## config.mk

```make
export PLATFORM = asap7
export DESIGN_NAME = encoder8_flat
export DESIGN_NICKNAME = d
export VERILOG_FILES = /design/src/rtl/encoder8_if.sv /design/src/rtl/encoder8.sv /design/src/flat_wrapper.sv
export SDC_FILE = /design/constraint.sdc
export NUM_CORES = 1
export LEC_CHECK = 0
export ABC_CLOCK_PERIOD_IN_PS = 220
export BUFFER_PORTS_ARGS = -buffer_cell BUFx4_ASAP7_75t_R
export CORE_AREA = 0.5 0.5 5.4 5.6
export CORNER = TC
export CTS_CLUSTER_SIZE = 14
export DETAILED_ROUTE_END_ITERATION = 8
export DIE_AREA = 0 0 5.9 6.1
export PLACE_DENSITY = 0.75
export SETUP_SLACK_MARGIN = 30.0
export SLEW_MARGIN = 20
export SYNTH_ARGS = -nofsm -noshare
export SYNTH_HDL_FRONTEND = slang
export SYNTH_SLANG_ARGS = --single-unit
```

## constraint.sdc

```tcl
# times in ps, capacitances in fF
create_clock -name CLK -period 220 [get_ports CLK]
set_input_delay 11 -clock CLK [delete_from_list [all_inputs] [get_ports CLK]]
set_output_delay 11 -clock CLK [all_outputs]
set_load 0.5 [all_outputs]
```

## src/rtl/encoder8_if.sv

```systemverilog
// Request/acknowledge bus between the encoder8 priority encoder and its
// producer/consumer side.
interface encoder8_if;
  logic [7:0] REQ;
  logic       ACK;
  logic [2:0] X;
  logic       VALID;
  logic [7:0] PEND;
  logic       OVF;

  // Driving side: issues request pulses and acknowledges presented indices.
  modport master (
    output REQ,
    output ACK,
    input  X,
    input  VALID,
    input  PEND,
    input  OVF
  );

  // Encoder side.
  modport slave (
    input  REQ,
    input  ACK,
    output X,
    output VALID,
    output PEND,
    output OVF
  );
endinterface

```

## src/rtl/encoder8.sv

```systemverilog
// Registered 8-to-3 priority encoder with valid/acknowledge handshake.
// Request pulses accumulate in a pending set; the highest-numbered pending
// line is presented on X and held until acknowledged.
module encoder8 (
  input logic      CLK,
  input logic      RST,
  encoder8_if.slave bus
);

  logic [2:0] xReg;
  logic       validReg;
  logic [7:0] pendReg;
  logic       ovfReg;

  logic [7:0] merged;
  logic       loadEn;
  logic       anyPending;
  logic [2:0] selIdx;

  // Merge new pulses into the pending set and pick the highest set line.
  always_comb begin
    merged     = pendReg | bus.REQ;
    loadEn     = !validReg || bus.ACK;
    anyPending = |merged;
    selIdx     = 3'd0;
    // Ascending scan: the last hit is the highest line, which wins.
    for (int i = 0; i < 8; i++) begin
      if (merged[i]) begin
        selIdx = 3'(i);
      end
    end
  end

  // Handshake state, pending set and overflow pulse.
  always_ff @(posedge CLK) begin
    if (RST) begin
      xReg     <= 3'd0;
      validReg <= 1'b0;
      pendReg  <= 8'h00;
      ovfReg   <= 1'b0;
    end else begin
      // Duplicate against the pre-edge set; the set cannot count it.
      ovfReg <= |(bus.REQ & pendReg);
      if (loadEn) begin
        if (anyPending) begin
          xReg     <= selIdx;
          validReg <= 1'b1;
          pendReg  <= merged & ~(8'h01 << selIdx);
        end else begin
          // X keeps its last value when going idle.
          validReg <= 1'b0;
          pendReg  <= 8'h00;
        end
      end else begin
        pendReg <= merged;
      end
    end
  end

  assign bus.X     = xReg;
  assign bus.VALID = validReg;
  assign bus.PEND  = pendReg;
  assign bus.OVF   = ovfReg;

endmodule

```

## src/flat_wrapper.sv

```systemverilog
// flat-port wrapper written by rule: the top's interface ports become plain ports
module encoder8_flat 
  (CLK, RST, bus_REQ, bus_ACK, bus_X, bus_VALID, bus_PEND, bus_OVF);
  encoder8_if bus_i ();
  input logic CLK;
  input logic RST;
  input wire logic [$bits(bus_i.REQ)-1:0] bus_REQ;
  input wire logic [$bits(bus_i.ACK)-1:0] bus_ACK;
  output wire logic [$bits(bus_i.X)-1:0] bus_X;
  output wire logic [$bits(bus_i.VALID)-1:0] bus_VALID;
  output wire logic [$bits(bus_i.PEND)-1:0] bus_PEND;
  output wire logic [$bits(bus_i.OVF)-1:0] bus_OVF;
  assign bus_i.REQ = bus_REQ;
  assign bus_i.ACK = bus_ACK;
  assign bus_X = bus_i.X;
  assign bus_VALID = bus_i.VALID;
  assign bus_PEND = bus_i.PEND;
  assign bus_OVF = bus_i.OVF;
  encoder8 u_core (.CLK(CLK), .RST(RST), .bus(bus_i));
endmodule
```

## asap7_excerpts/config.mk

```make
# Some lines of asap7/config.mk
# The design's config.mk overrides what is set with ?=.
export DONT_USE_CELLS          = *x1p*_ASAP7* *xp*_ASAP7*
export DONT_USE_CELLS          += SDF* ICG*
export PLACE_DENSITY ?= 0.60
export MIN_ROUTING_LAYER       ?= M2
export MIN_CLK_ROUTING_LAYER   ?= M4
export MAX_ROUTING_LAYER       ?= M7
```

## asap7_excerpts/tech.lef

```lef
# Some lines of asap7/lef/asap7_tech_1x_201209.lef
LAYER M2
  TYPE ROUTING ;
  DIRECTION HORIZONTAL ;
  WIDTH 0.018 ;
  PITCH 0.045 0.036 ;
END M2
LAYER M3
  TYPE ROUTING ;
  DIRECTION VERTICAL ;
  PITCH 0.036 ;
  WIDTH 0.018 ;
END M3
LAYER M4
  TYPE ROUTING ;
  DIRECTION HORIZONTAL ;
  PITCH 0.048 ;
  WIDTH 0.024 ;
END M4
LAYER M5
  TYPE ROUTING ;
  DIRECTION VERTICAL ;
  PITCH 0.048 ;
  WIDTH 0.024 ;
END M5
LAYER M6
  TYPE ROUTING ;
  DIRECTION HORIZONTAL ;
  PITCH 0.064 ;
  WIDTH 0.032 ;
END M6
LAYER M7
  TYPE ROUTING ;
  DIRECTION VERTICAL ;
  PITCH 0.064 ;
  WIDTH 0.032 ;
  TYPE ROUTING ;
  DIRECTION VERTICAL ;
END M7
# Some lines of asap7/lef/asap7sc7p5t_28_R_1x_220121a.lef
SITE asap7sc7p5t
  CLASS CORE ;
  SIZE 0.054 BY 0.270 ;
END asap7sc7p5t
```

## asap7_excerpts/setRC.tcl

```tcl
# Some lines of asap7/setRC.tcl
# kohm/um and fF/um, for estimates until the routed wires are extracted.
set_layer_rc -layer M2 -resistance 4.62311E-02 -capacitance 1.84542E-01
set_layer_rc -layer M3 -resistance 3.63251E-02 -capacitance 1.53955E-01
set_layer_rc -layer M4 -resistance 2.03083E-02 -capacitance 1.89434E-01
set_layer_rc -layer M5 -resistance 1.93005E-02 -capacitance 1.71593E-01
set_layer_rc -layer M6 -resistance 1.18619E-02 -capacitance 1.76146E-01
set_layer_rc -layer M7 -resistance 1.25311E-02 -capacitance 1.47030E-01
set_wire_rc -signal -resistance 3.23151E-02 -capacitance 1.73323E-01
set_wire_rc -clock -resistance 5.13971E-02 -capacitance 1.44549E-01
```

## asap7_excerpts/cells.lib

```liberty
/* Excerpt of the cell library that the flow read, with its values unchanged. It holds, for a
   selection of cell families, the type with the most instances after synthesis (run 1). Some cells
   of the worst setup path after layout (run 1) are included. Some of that path's arcs have their
   delay table, in full. The other tables are samples, cut to their first index points. Units and
   nominal conditions, the same in each file, are given once. Everything else is left out. */
/* asap7/lib/NLDM/asap7sc7p5t_AO_RVT_TT_nldm_211120.lib.gz */
library (asap7sc7p5t_AO_RVT_TT_nldm_211120) {
  delay_model : table_lookup;
  capacitive_load_unit (1,ff);
  leakage_power_unit : "1pW";
  time_unit : "1ps";
  voltage_unit : "1V";
  nom_temperature : 25;
  nom_voltage : 0.7;
  operating_conditions (PVT_0P7V_25C) {
    process : 1;
    temperature : 25;
    voltage : 0.7;
  }
  lu_table_template (delay_template_7x7_x1) {
    variable_1 : input_net_transition;
    variable_2 : total_output_net_capacitance;
  }
  cell (AOI211x1_ASAP7_75t_R) {
    area : 0.17496;
    pin (Y) {
      direction : output;
      function : "(!A1 * !B * !C) + (!A2 * !B * !C)";
      timing () {
        related_pin : "A2";
        timing_sense : negative_unate;
        timing_type : combinational;
        cell_fall (delay_template_7x7_x1) {
          index_1 ("5, 10, 20, 40, 80, 160, 320");
          index_2 ("0.72, 1.44, 2.88, 5.76, 11.52, 23.04, 46.08");
          values ( \
            "14.7871, 19.052, 27.4202, 43.9233, 76.7217, 142.139, 272.87", \
            "16.3811, 20.6297, 28.9657, 45.4955, 78.2914, 143.686, 274.422", \
            "19.4833, 23.7347, 32.1728, 48.5665, 81.4881, 146.805, 277.43", \
            "25.1845, 30.3451, 38.8025, 55.4117, 88.0605, 153.301, 283.954", \
            "33.5238, 40.0553, 50.7297, 68.9828, 101.605, 167.002, 297.316", \
            "44.9018, 53.3038, 67.5966, 91.6459, 128.98, 193.675, 324.518", \
            "61.1453, 72.1256, 91.0619, 122.07, 171.999, 248.48, 379.254" \
          );
        }
      }
    }
    pin (A1) {
      direction : input;
      capacitance : 0.821352;
    }
    pin (A2) {
      direction : input;
      capacitance : 0.905058;
    }
    pin (B) {
      direction : input;
      capacitance : 0.880672;
    }
    pin (C) {
      direction : input;
      capacitance : 0.96419;
    }
  }
}
/* asap7/lib/NLDM/asap7sc7p5t_INVBUF_RVT_TT_nldm_220122.lib.gz */
library (asap7sc7p5t_INVBUF_RVT_TT_nldm_211120) {
  lu_table_template (delay_template_7x7_x1) {
    variable_1 : input_net_transition;
    variable_2 : total_output_net_capacitance;
  }
  cell (BUFx3_ASAP7_75t_R) {
    area : 0.08748;
    pin (Y) {
      direction : output;
      function : "A";
      timing () {
        related_pin : "A";
        timing_sense : positive_unate;
        timing_type : combinational;
        cell_rise (delay_template_7x7_x1) {
          index_1 ("5, 10, 20, 40, 80, 160, 320");
          index_2 ("1.44, 2.88, 5.76, 11.52, 23.04, 46.08, 92.16");
          values ( \
            "15.3359, 17.743, 21.9643, 29.8402, 45.2127, 75.7325, 136.685", \
            "17.108, 19.5031, 23.7218, 31.6066, 46.9681, 77.5072, 138.462", \
            "20.3993, 22.7706, 26.961, 34.7612, 50.1283, 80.6707, 141.619", \
            "25.6271, 28.069, 32.3295, 40.228, 55.5787, 85.9752, 146.954", \
            "32.6833, 35.2581, 39.5581, 47.4627, 62.842, 93.3083, 154.336", \
            "41.9449, 44.8229, 49.3642, 57.2867, 72.6131, 103.187, 164.469", \
            "53.6869, 56.99, 62.0785, 70.2437, 85.4655, 115.86, 176.886" \
          );
        }
      }
    }
    pin (A) {
      direction : input;
      capacitance : 0.62959;
    }
  }
  cell (INVx1_ASAP7_75t_R) {
    area : 0.04374;
    leakage_power () {
      value : 51.1588;
    }
    pin (Y) {
      direction : output;
      function : "!A";
    }
    pin (A) {
      direction : input;
      capacitance : 0.619928;
    }
  }
  cell (INVx4_ASAP7_75t_R) {
    area : 0.08748;
    pin (Y) {
      direction : output;
      function : "!A";
      timing () {
        related_pin : "A";
        timing_sense : negative_unate;
        timing_type : combinational;
        cell_fall (delay_template_7x7_x1) {
          index_1 ("5, 10, 20, 40, 80, 160, 320");
          index_2 ("2.88, 5.76, 11.52, 23.04, 46.08, 92.16, 184.32");
          values ( \
            "5.77387, 8.1719, 12.8876, 22.3056, 41.0858, 78.6737, 153.832", \
            "7.3937, 9.92727, 14.6436, 24.0479, 42.7903, 80.4096, 155.504", \
            "9.68742, 13.0611, 18.2537, 27.7135, 46.4989, 84.037, 159.265", \
            "12.6876, 17.405, 24.3913, 34.9901, 53.5655, 91.2315, 166.59", \
            "16.5167, 23.0462, 32.7445, 46.9008, 68.0923, 105.41, 180.271", \
            "21.3209, 30.2569, 43.6063, 62.9161, 92.1205, 134.655, 209.699", \
            "26.8802, 39.1896, 57.7266, 84.6504, 124.323, 182.389, 268.219" \
          );
        }
      }
    }
    pin (A) {
      direction : input;
      capacitance : 2.33645;
    }
  }
}
/* asap7/lib/NLDM/asap7sc7p5t_OA_RVT_TT_nldm_211120.lib.gz */
library (asap7sc7p5t_OA_RVT_TT_nldm_211120) {
  power_lut_template (power_template_7x7_x1) {
    variable_1 : input_transition_time;
    variable_2 : total_output_net_capacitance;
  }
  cell (OA21x2_ASAP7_75t_R) {
    area : 0.10206;
    leakage_power () {
      value : 177.822;
    }
    pin (Y) {
      direction : output;
      function : "(A1 * B) + (A2 * B)";
      internal_power () {
        related_pin : "B";
        when : "(!A1 * A2)";
        rise_power (power_template_7x7_x1) {
          index_1 ("5, 10, 20");
          index_2 ("1.44, 2.88, 5.76");
          values ( \
            "0.171632, 0.179926, 0.188341", \
            "0.167973, 0.176017, 0.184647", \
            "0.163838, 0.167562, 0.176935" \
          );
        }
      }
    }
    pin (A1) {
      direction : input;
      capacitance : 0.554684;
    }
    pin (A2) {
      direction : input;
      capacitance : 0.584891;
    }
    pin (B) {
      direction : input;
      capacitance : 0.572654;
    }
  }
}
/* asap7/lib/NLDM/asap7sc7p5t_SEQ_RVT_TT_nldm_220123.lib */
library (asap7sc7p5t_SEQ_RVT_TT_nldm_220123) {
  power_lut_template (passive_power_template_7x1) {
    variable_1 : input_transition_time;
  }
  cell (DFFHQNx1_ASAP7_75t_R) {
    area : 0.2916;
    leakage_power () {
      value : 229.737;
    }
    pin (QN) {
      direction : output;
      function : "IQN";
    }
    pin (CLK) {
      direction : input;
      capacitance : 0.474736;
      internal_power () {
        when : "(!D * !QN)";
        fall_power (passive_power_template_7x1) {
          index_1 ("5, 10");
          values ( \
            "0.573837, 0.570405" \
          );
        }
      }
    }
    pin (D) {
      direction : input;
      capacitance : 0.558822;
    }
    ff (IQN,IQNN) {
      clocked_on : "CLK";
      next_state : "!D";
    }
  }
}
```

# Word level (Yosys, flattened, before mapping)
# Index checks and enable logic that the tools add are counted.
# classes
n_shift	1
mux	10
bitwise_logic	4
reduce_logical	5
# ops
cell	n
AND 8 bit	2
two-way mux 8 bit	2
OR reduction 8 bit	2
two-way mux 3 bit	4
inverter 8 bit	1
OR 8 bit	1
left shift 1 x 3 -> 8 bit, first input constant	1
two-way mux 2 bit	2
two-way mux 1 bit	2
AND reduction 2 bit	1
logical NOT 1 bit	1
logical OR 1 bit	1
# word_totals
ff_bits	13
output_inout_bits	13
wordCells	24

# Longest topological paths before layout
# Gate-level depths: netlist (run 1).
# logic_depth
depth_word	13
mapped_depth	5
mapped_depth_nobuf	5

# Least setup slack after synthesis (run 1)
# No wires, ideal clock.
# synth_timing
path_type	reg2reg
start	register u_core.pendReg[5] (netlist: u_core.bus.PEND[5])
end	register u_core.xReg[0] (netlist: u_core.bus.X[0])
setup_ps	20.2
arrival_time_ps	217.0
required_time_ps	199.8
setup_slack_ps	-17.1
stages_incl_launch_ff	6
synth_period_minus_slack_ps	237.1
cell_sequence	DFFHQNx1 -> INVx4 -> OR4x1 -> OR5x1 -> NAND2x1 -> OA211x2
# synth_via
elab_chain_cells	4
# synth_rtl
element	line	rtl
from (decl)	encoder8.sv:12	logic [7:0] pendReg;
from (signal assigned)	encoder8.sv:48	pendReg <= merged & ~(8'h01 << selIdx);
from (signal assigned)	encoder8.sv:55	pendReg <= merged;
OR 8 bit (*)	encoder8.sv:22	merged = pendReg | bus.REQ;
two-way mux 3 bit (3 in a row)	encoder8.sv:28	if (merged[i]) begin
to (signal assigned)	encoder8.sv:46	xReg <= selIdx;
to (decl)	encoder8.sv:10	logic [2:0] xReg;
# Every way passes the cells marked *; elsewhere a longest branch is shown, timed or not.
# A chain may end at the register's enable or synchronous reset.

# Worst setup path in the final report (run 1)
# layout_timing
start	register u_core.pendReg[5] (netlist: u_core.bus.PEND[5])
end	register u_core.xReg[1] (netlist: u_core.bus.X[1])
# Same word-level chain as after synthesis.

# Cells and area after synthesis (run 1), for the excerpt's cell types
# synth_cell_usage
lib_cell	n	area_um2
INVx1	14	0.612
DFFHQNx1	13	3.791
OA21x2	7	0.714
AOI211x1	2	0.350
INVx4	1	0.087
other types (17)	46	4.476
all cells	83	10.031

# Worst setup path after layout (run 1), arc by arc
# Loads are pin plus wire capacitance. Wire resistance can move a delay away from a plain table lookup.
# layout_path_start
path_type	reg2reg
launch_clk_at_ps	42.1
# layout_path_arcs
lib_cell	arc	edges	input_wire_delay_ps	in_slew_ps	fanout	load_cap_fF	cell_delay_ps	out_arrival_ps
DFFHQNx1	CLK -> QN	rise -> rise	0.0	25.1	2	3.16	67.2	109.3
INVx4	A -> Y	rise -> fall	0.3	40.0	2	1.25	10.0	119.6
OR4x1	B -> Y	fall -> fall	0.1	10.6	2	1.38	39.2	158.8
OR5x1	C -> Y	fall -> fall	0.2	18.8	3	2.56	55.9	214.9
NAND2x1	B -> Y	fall -> rise	0.4	30.2	3	1.93	21.9	237.2
BUFx3	A -> Y	rise -> rise	0.2	25.5	1	0.96	21.0	258.4
AOI211x1	A2 -> Y	rise -> fall	0.1	7.8	1	0.69	15.5	273.9
# layout_path_end
arrival_time_ps	274.0
required_time_ps	256.6
setup_slack_ps	-17.4

==> impl_metrics.ini, run 1 <==
[die]
start_util_pct = 42.5
core-area_um2 = 23.6
dieHeight_um = 6.10
fp.dieArea_um2 = 36.0
ios = 24
rows = 18
dieWidth_um = 5.90

[cells_and_area]
final_cells = 170
nets = 146
drive_gt1_share_pct = 56.0
nFillCells = 126
num_antenna_cells = 0
final_common_cell = BUFx4
fin_util_pct = 68.6
final_cell_mix = 23 x BUFx4, 22 x BUFx3, 14 x INVx1, 13 x DFFHQNx1, 7 x OA21x2
fin_area_um2 = 16.2
area_growth_syn_to_layout_pct = 61.5

[routing]
drt_iter0_drc = 10
avgViaCountPerCell = 5.66
drtAntennaViolNets = 0
vias = 962
routedWlPerCell_um = 1.36
remaining_drc_errors = 0
first_pass_iters = 2
drt_wl_total_um = 232

[clock_network]
clkSinkCount = 13
cts.clk_slew.worst_paths_ps = 25
numCtsBuffers = 3
h-tree-depth = 1
cts_buffer_depth = 2
root_buffer = BUFx2
cts_tree = built
clock_latency_ps = 42

[sta]
relSlewSlack_pct = 80.6
final-setup-viol-count = 3
slew_violations = 0
fmax_mhz = 4210
period_share_pct = 108
hold_viol_final = 0
rsz0062_at_grt = true
whs_ps = 4.79
clock-skew-final_ps = 2.66
fin_tns_setup_ps = -46.3
tightest_slew_ps = 62.2
period_needed_ps = 237
postLayoutSetupSlackWorst_ps = -17.4

[placed_design]
dp.cells = 158
pre_cts_slack_ps = -16.3
port_buffers = 23
gp_congestion = 0.494
dpl_cell_area_um2 = 14.9
place_hpwl_um = 188

[power]
switching_share_pct = 27.8
combinationalPowerShare_pct = 32.0
p_leak_nw = 13.9
internal_power_mw = 0.127
p_clk_share_pct = 23.9
p_switching_mw = 0.0490
vdd_drop_max_mv = 5.13
p_seq_share_pct = 44.1
power_mw = 0.176
powerDensity_nw_per_um2 = 10900

[synthesis]
synth_area_per_cell_um2 = 0.121
syn_inst = 83
synth_compound_area_share_pct = 29.2
ys_seq_area_share_pct = 37.8
synth_xor_area_share_pct = 0
yosys.area_share.simple_pct = 23.1
yosys_warnings = 1
synthesis.nets = 94
synth_cell_type_count = 22
ys_seq_elements = 13
synthAdderAreaFrac_pct = 0
syn_area_um2 = 10.0
synth_comb_area_leader = compound AO/OA/AOI/OAI gates

[setup_path]
path_class = reg -> reg
crit_arrival_ps = 274
rr_startpoint = u_core.bus.PEND[5]
cp-start-kind = register
r2r-end = u_core.bus.X[1]
critPathMaxFanout = 3
required_ps = 257
reg2reg_slack_ps = -17
worstSetupEndpointType = register
worst_r2r_path_depth = 6

[hold_path]
hp-start = RST
hold_path.class = in -> reg
holdPathEnd = u_core.bus.PEND[4]
hold-path-cell-count = 3

[outcome]
violations = setup timing
status = finished with violations

[global_route]
grt_pass1_vias = 931
grt_overflow = 0
grt_use_total_pct = 8.67
grt_max_degree = 10
grt_pass1_wl_um = 379

[flow_run]
maxCapViolCount = 0
-- registers in the layout, summed over array words and instances (netlist names) --
register          flops
u_core.bus.OVF        1
u_core.bus.X          3
u_core.bus.VALID      1
u_core.bus.PEND       8
-- synthesized netlist by cell type, drive strengths merged --
library cell  count  area (um^2)
OR5               1        0.117
AO22              2        0.262
OR4               3        0.306
OR3               3        0.262
AO221             3        0.437
AND5              1        0.117
AOI211            2        0.350
AND4              2        0.204
OA21              7        0.714
INV              20        0.991
NAND2             5        0.437
OA211             3        0.350
NOR2              2        0.175
AO21              4        0.350
AND3              3        0.262
AOI21             3        0.350
OR2               1       0.0875
AO32              1        0.117
DFFHQN           13         3.79
AND2              4        0.350
-- how the worst max path moves through the flow --
stage	to	from	cells past startpoint
finish	u_core.bus.X[1]	u_core.bus.PEND[5]	6
global route	u_core.bus.X[1]	u_core.bus.PEND[5]	6
CTS	u_core.bus.X[1]	u_core.bus.PEND[5]	6
floorplan	u_core.bus.X[0]	u_core.bus.PEND[5]	5
detailed placement	u_core.bus.X[0]	u_core.bus.PEND[5]	5
global placement	u_core.bus.X[0]	u_core.bus.PEND[5]	5
-- kinds of logic (layout without fill, tap and decap cells) --
kind of cell           after synthesis  in the layout
AOI/OAI and AO/OA                   25             25
buffers and inverters               20             71
DFF                                 13             13
and+or+nand+nor                     25             25
-- repair_timing --
| item | 4_1_cts | 5_1_grt |
|---|---|---|
| setup buffers | 4 | 2 |
| setup endpoints to repair | 7 | 8 |
| pin swaps | 9 | 3 |
| hold buffers | 2 | 0 |
| gates resized for setup | 3 | 0 |
| endpoints found under the hold margin | 4 | 0 |
-- power groups by stage --
| stage | combinational (mW) | sequential, mW | clock [mW] |
|---|---|---|---|
| 6_report | 0.0564 | 0.0777 | 0.0422 |
| 5_1_grt | 0.0587 | 0.0780 | 0.0438 |
| 4_1_cts | 0.0561 | 0.0778 | 0.0418 |
| 3_5_place_dp | 0.0520 | 0.0804 | 0 |
| 3_3_place_gp | 0.0516 | 0.0802 | 0 |
| 2_1_floorplan | 0.0252 | 0.0804 | 0 |
-- area by class of cell --
class                   instances  area, um^2  area share, %
clock buffers                   4       0.292           1.80
inverters                      20       0.991           6.12
multi-input cells              50        5.66           34.9
flip-flops and latches         13        3.79           23.4
well taps                      36        1.05           6.48
repair buffers                 47        4.42           27.3
-- worst max-delay path: stages (launching register included) --
cell      delay [ps]
DFFHQNx1          67
INVx4             10
OR4x1             39
OR5x1             56
NAND2x1           22
BUFx3             21
AOI211x1          16
-- layer usage --
layer | track usage, % | up-vias | share of wire (%) | wire [um]
M4 | 2.25 | 16 | 9.1 | 21
M2 | 18.3 | 499 | 38 | 87
M1 | - | 392 | - | -
M6 | 0 | 0 | 0 | 0
M7 | 0 | - | 0 | 0
M3 | 17.9 | 55 | 49 | 114
M5 | 3.91 | 0 | 3.4 | 8
Power figures use the tool's default switching activity.
==> run 2: changes to the inputs <==
--- a/config.mk
+++ b/config.mk
@@ -5,14 +5,14 @@
 export SDC_FILE = /design/constraint.sdc
 export NUM_CORES = 1
 export LEC_CHECK = 0
-export ABC_CLOCK_PERIOD_IN_PS = 220
+export ABC_CLOCK_PERIOD_IN_PS = 258
 export BUFFER_PORTS_ARGS = -buffer_cell BUFx4_ASAP7_75t_R
-export CORE_AREA = 0.5 0.5 5.4 5.6
+export CORE_AREA = 3 3 7.6 7.8
 export CORNER = TC
 export CTS_CLUSTER_SIZE = 14
 export DETAILED_ROUTE_END_ITERATION = 8
-export DIE_AREA = 0 0 5.9 6.1
-export PLACE_DENSITY = 0.75
+export DIE_AREA = 0 0 10.6 10.8
+export PLACE_DENSITY = 0.8
 export SETUP_SLACK_MARGIN = 30.0
 export SLEW_MARGIN = 20
 export SYNTH_ARGS = -nofsm -noshare
==> constraint.sdc (replaced) <==
# times in ps, capacitances in fF
create_clock -name CLK -period 258 [get_ports CLK]
set_input_delay 12.9 -clock CLK [delete_from_list [all_inputs] [get_ports CLK]]
set_output_delay 12.9 -clock CLK [all_outputs]
set_load 0.5 [all_outputs]
==> run 2 against run 1 <==
The run now ends clean. Sequential cell count is the same. Final cell count shrank 9.4%. Via count shrank 4.2%. Worst setup slack gained 40 ps. Hold slack lost 2.8 ps. Critical path depth shrank 1. Non-clock buffer count shrank 12. Count of clock-buffer cells in the layout is the same. Sequential share of layout area grew 2.5 points. Largest power group unchanged.
==> impl_metrics.ini, run 2 (synthesis gave the netlist of run 1 again) <==
[global_route]
grt_use_total_pct = 3.04
grt_pass1_wl_um = 436
grt_max_degree = 10
grt_overflow = 0
grt_pass1_vias = 895

[cells_and_area]
final_common_cell = BUFx4
nets = 134
num_antenna_cells = 0
largest_reg_flops = 8
area_growth_syn_to_layout_pct = 46.1
final_cell_mix = 23 x BUFx4, 14 x INVx1, 13 x DFFHQNx1, 11 x BUFx3, 7 x OA21x2
drive_gt1_share_pct = 50.0

[setup_path]
cp-start-kind = register
required_ps = 296
critPathMaxFanout = 3
worstSetupEndpointType = register
path_class = reg -> reg
crit_arrival_ps = 273

[die]
start_util_pct = 51.2
ios = 24
dieWidth_um = 10.6
fp.dieArea_um2 = 114
dieHeight_um = 10.8
rows = 16
core-area_um2 = 19.6

[sta]
fmax_mhz = 4240
hold_viol_final = 0
period_share_pct = 91.3
whs_ps = 2.00
tightest_slew_ps = 64.0
fin_tns_setup_ps = 0
rsz0062_at_grt = true
postLayoutSetupSlackWorst_ps = 22.4
period_needed_ps = 236
final-setup-viol-count = 0
slew_violations = 0
clock-skew-final_ps = 2.58
relSlewSlack_pct = 80.0

[clock_network]
cts_tree = built
clkSinkCount = 13
root_buffer = BUFx2
numCtsBuffers = 3
clock_latency_ps = 42
h-tree-depth = 1
cts.clk_slew.worst_paths_ps = 24
cts_buffer_depth = 2

[outcome]
status = complete, no violations

[routing]
drt_wl_total_um = 291
routedWlPerCell_um = 1.89
remaining_drc_errors = 0
drtAntennaViolNets = 0
avgViaCountPerCell = 5.99
vias = 922
drt_iter0_drc = 26
first_pass_iters = 4

[power]
p_leak_nw = 12.2
powerDensity_nw_per_um2 = 9830
vdd_drop_max_mv = 3.64
power_mw = 0.144

[placed_design]
gp_congestion = 0.497
place_hpwl_um = 233
port_buffers = 23
pre_cts_slack_ps = 12.6

[hold_path]
hold_path.class = in -> reg

[flow_run]
maxCapViolCount = 0
-- run 2: repair_timing --
action	in CTS	in global routing
setup buffers	6	5
resized for setup	1	0
hold buffers	1	0
endpoints found under the hold margin	2	0
cloned	0	0
setup endpoints to repair	6	4
pin swaps	0	1
-- run 2: cell type report --
cell class / count / area (um^2)
flip-flops and latches: 13 / 3.79
multi-input cells: 50 / 5.26
inverters: 20 / 0.991
fillers: 105 / 4.94
well taps: 32 / 0.933
clock buffers: 4 / 0.292
repair buffers: 35 / 3.38
-- run 2: metal layers --
layer	up-vias	global-route usage [%]	wire length, um	share of wire (%)
M7	-	0	0	0
M6	0	0	0	0
M5	0	1.74	22	7.6
M4	17	1.90	44	15
M3	64	5.28	125	43
M2	473	6.11	100	34
M1	368	-	-	-
-- run 2: critical path, cell delays in order, from the launching register on --
cell	delay [ps]
DFFHQNx1	68
INVx4	10
OR4x1	39
OR5x1	55
AO21x1	25
OA211x2	34
-- run 2: final timing paths --
kind	start	end	slack (ps)	cells after the start
max	u_core.bus.PEND[5]	u_core.bus.X[0]	22	5
min	bus_ACK	u_core.bus.PEND[7]	2	3
max reg2reg	u_core.bus.PEND[5]	u_core.bus.X[0]	22	5
min reg2reg	u_core.bus.X[1]	u_core.bus.X[1]	59	1
-- run 2: through the flow --
stage	cell area, um^2	utilization (%)	cells
2_1_floorplan	10.0	-	83
3_3_place_gp	13.3	67.9	138
3_5_place_dp	13.3	67.9	138
4_1_cts	14.2	72.5	149
5_1_grt	14.7	74.8	154
6_report	14.7	74.8	154
-- run 2: power breakdown --
group,switching [mW],leakage [nW],internal (mW)
Combinational,0.0174,8.93,0.0249
Sequential,0.00311,2.97,0.0633
Clock,0.0195,0.273,0.0157
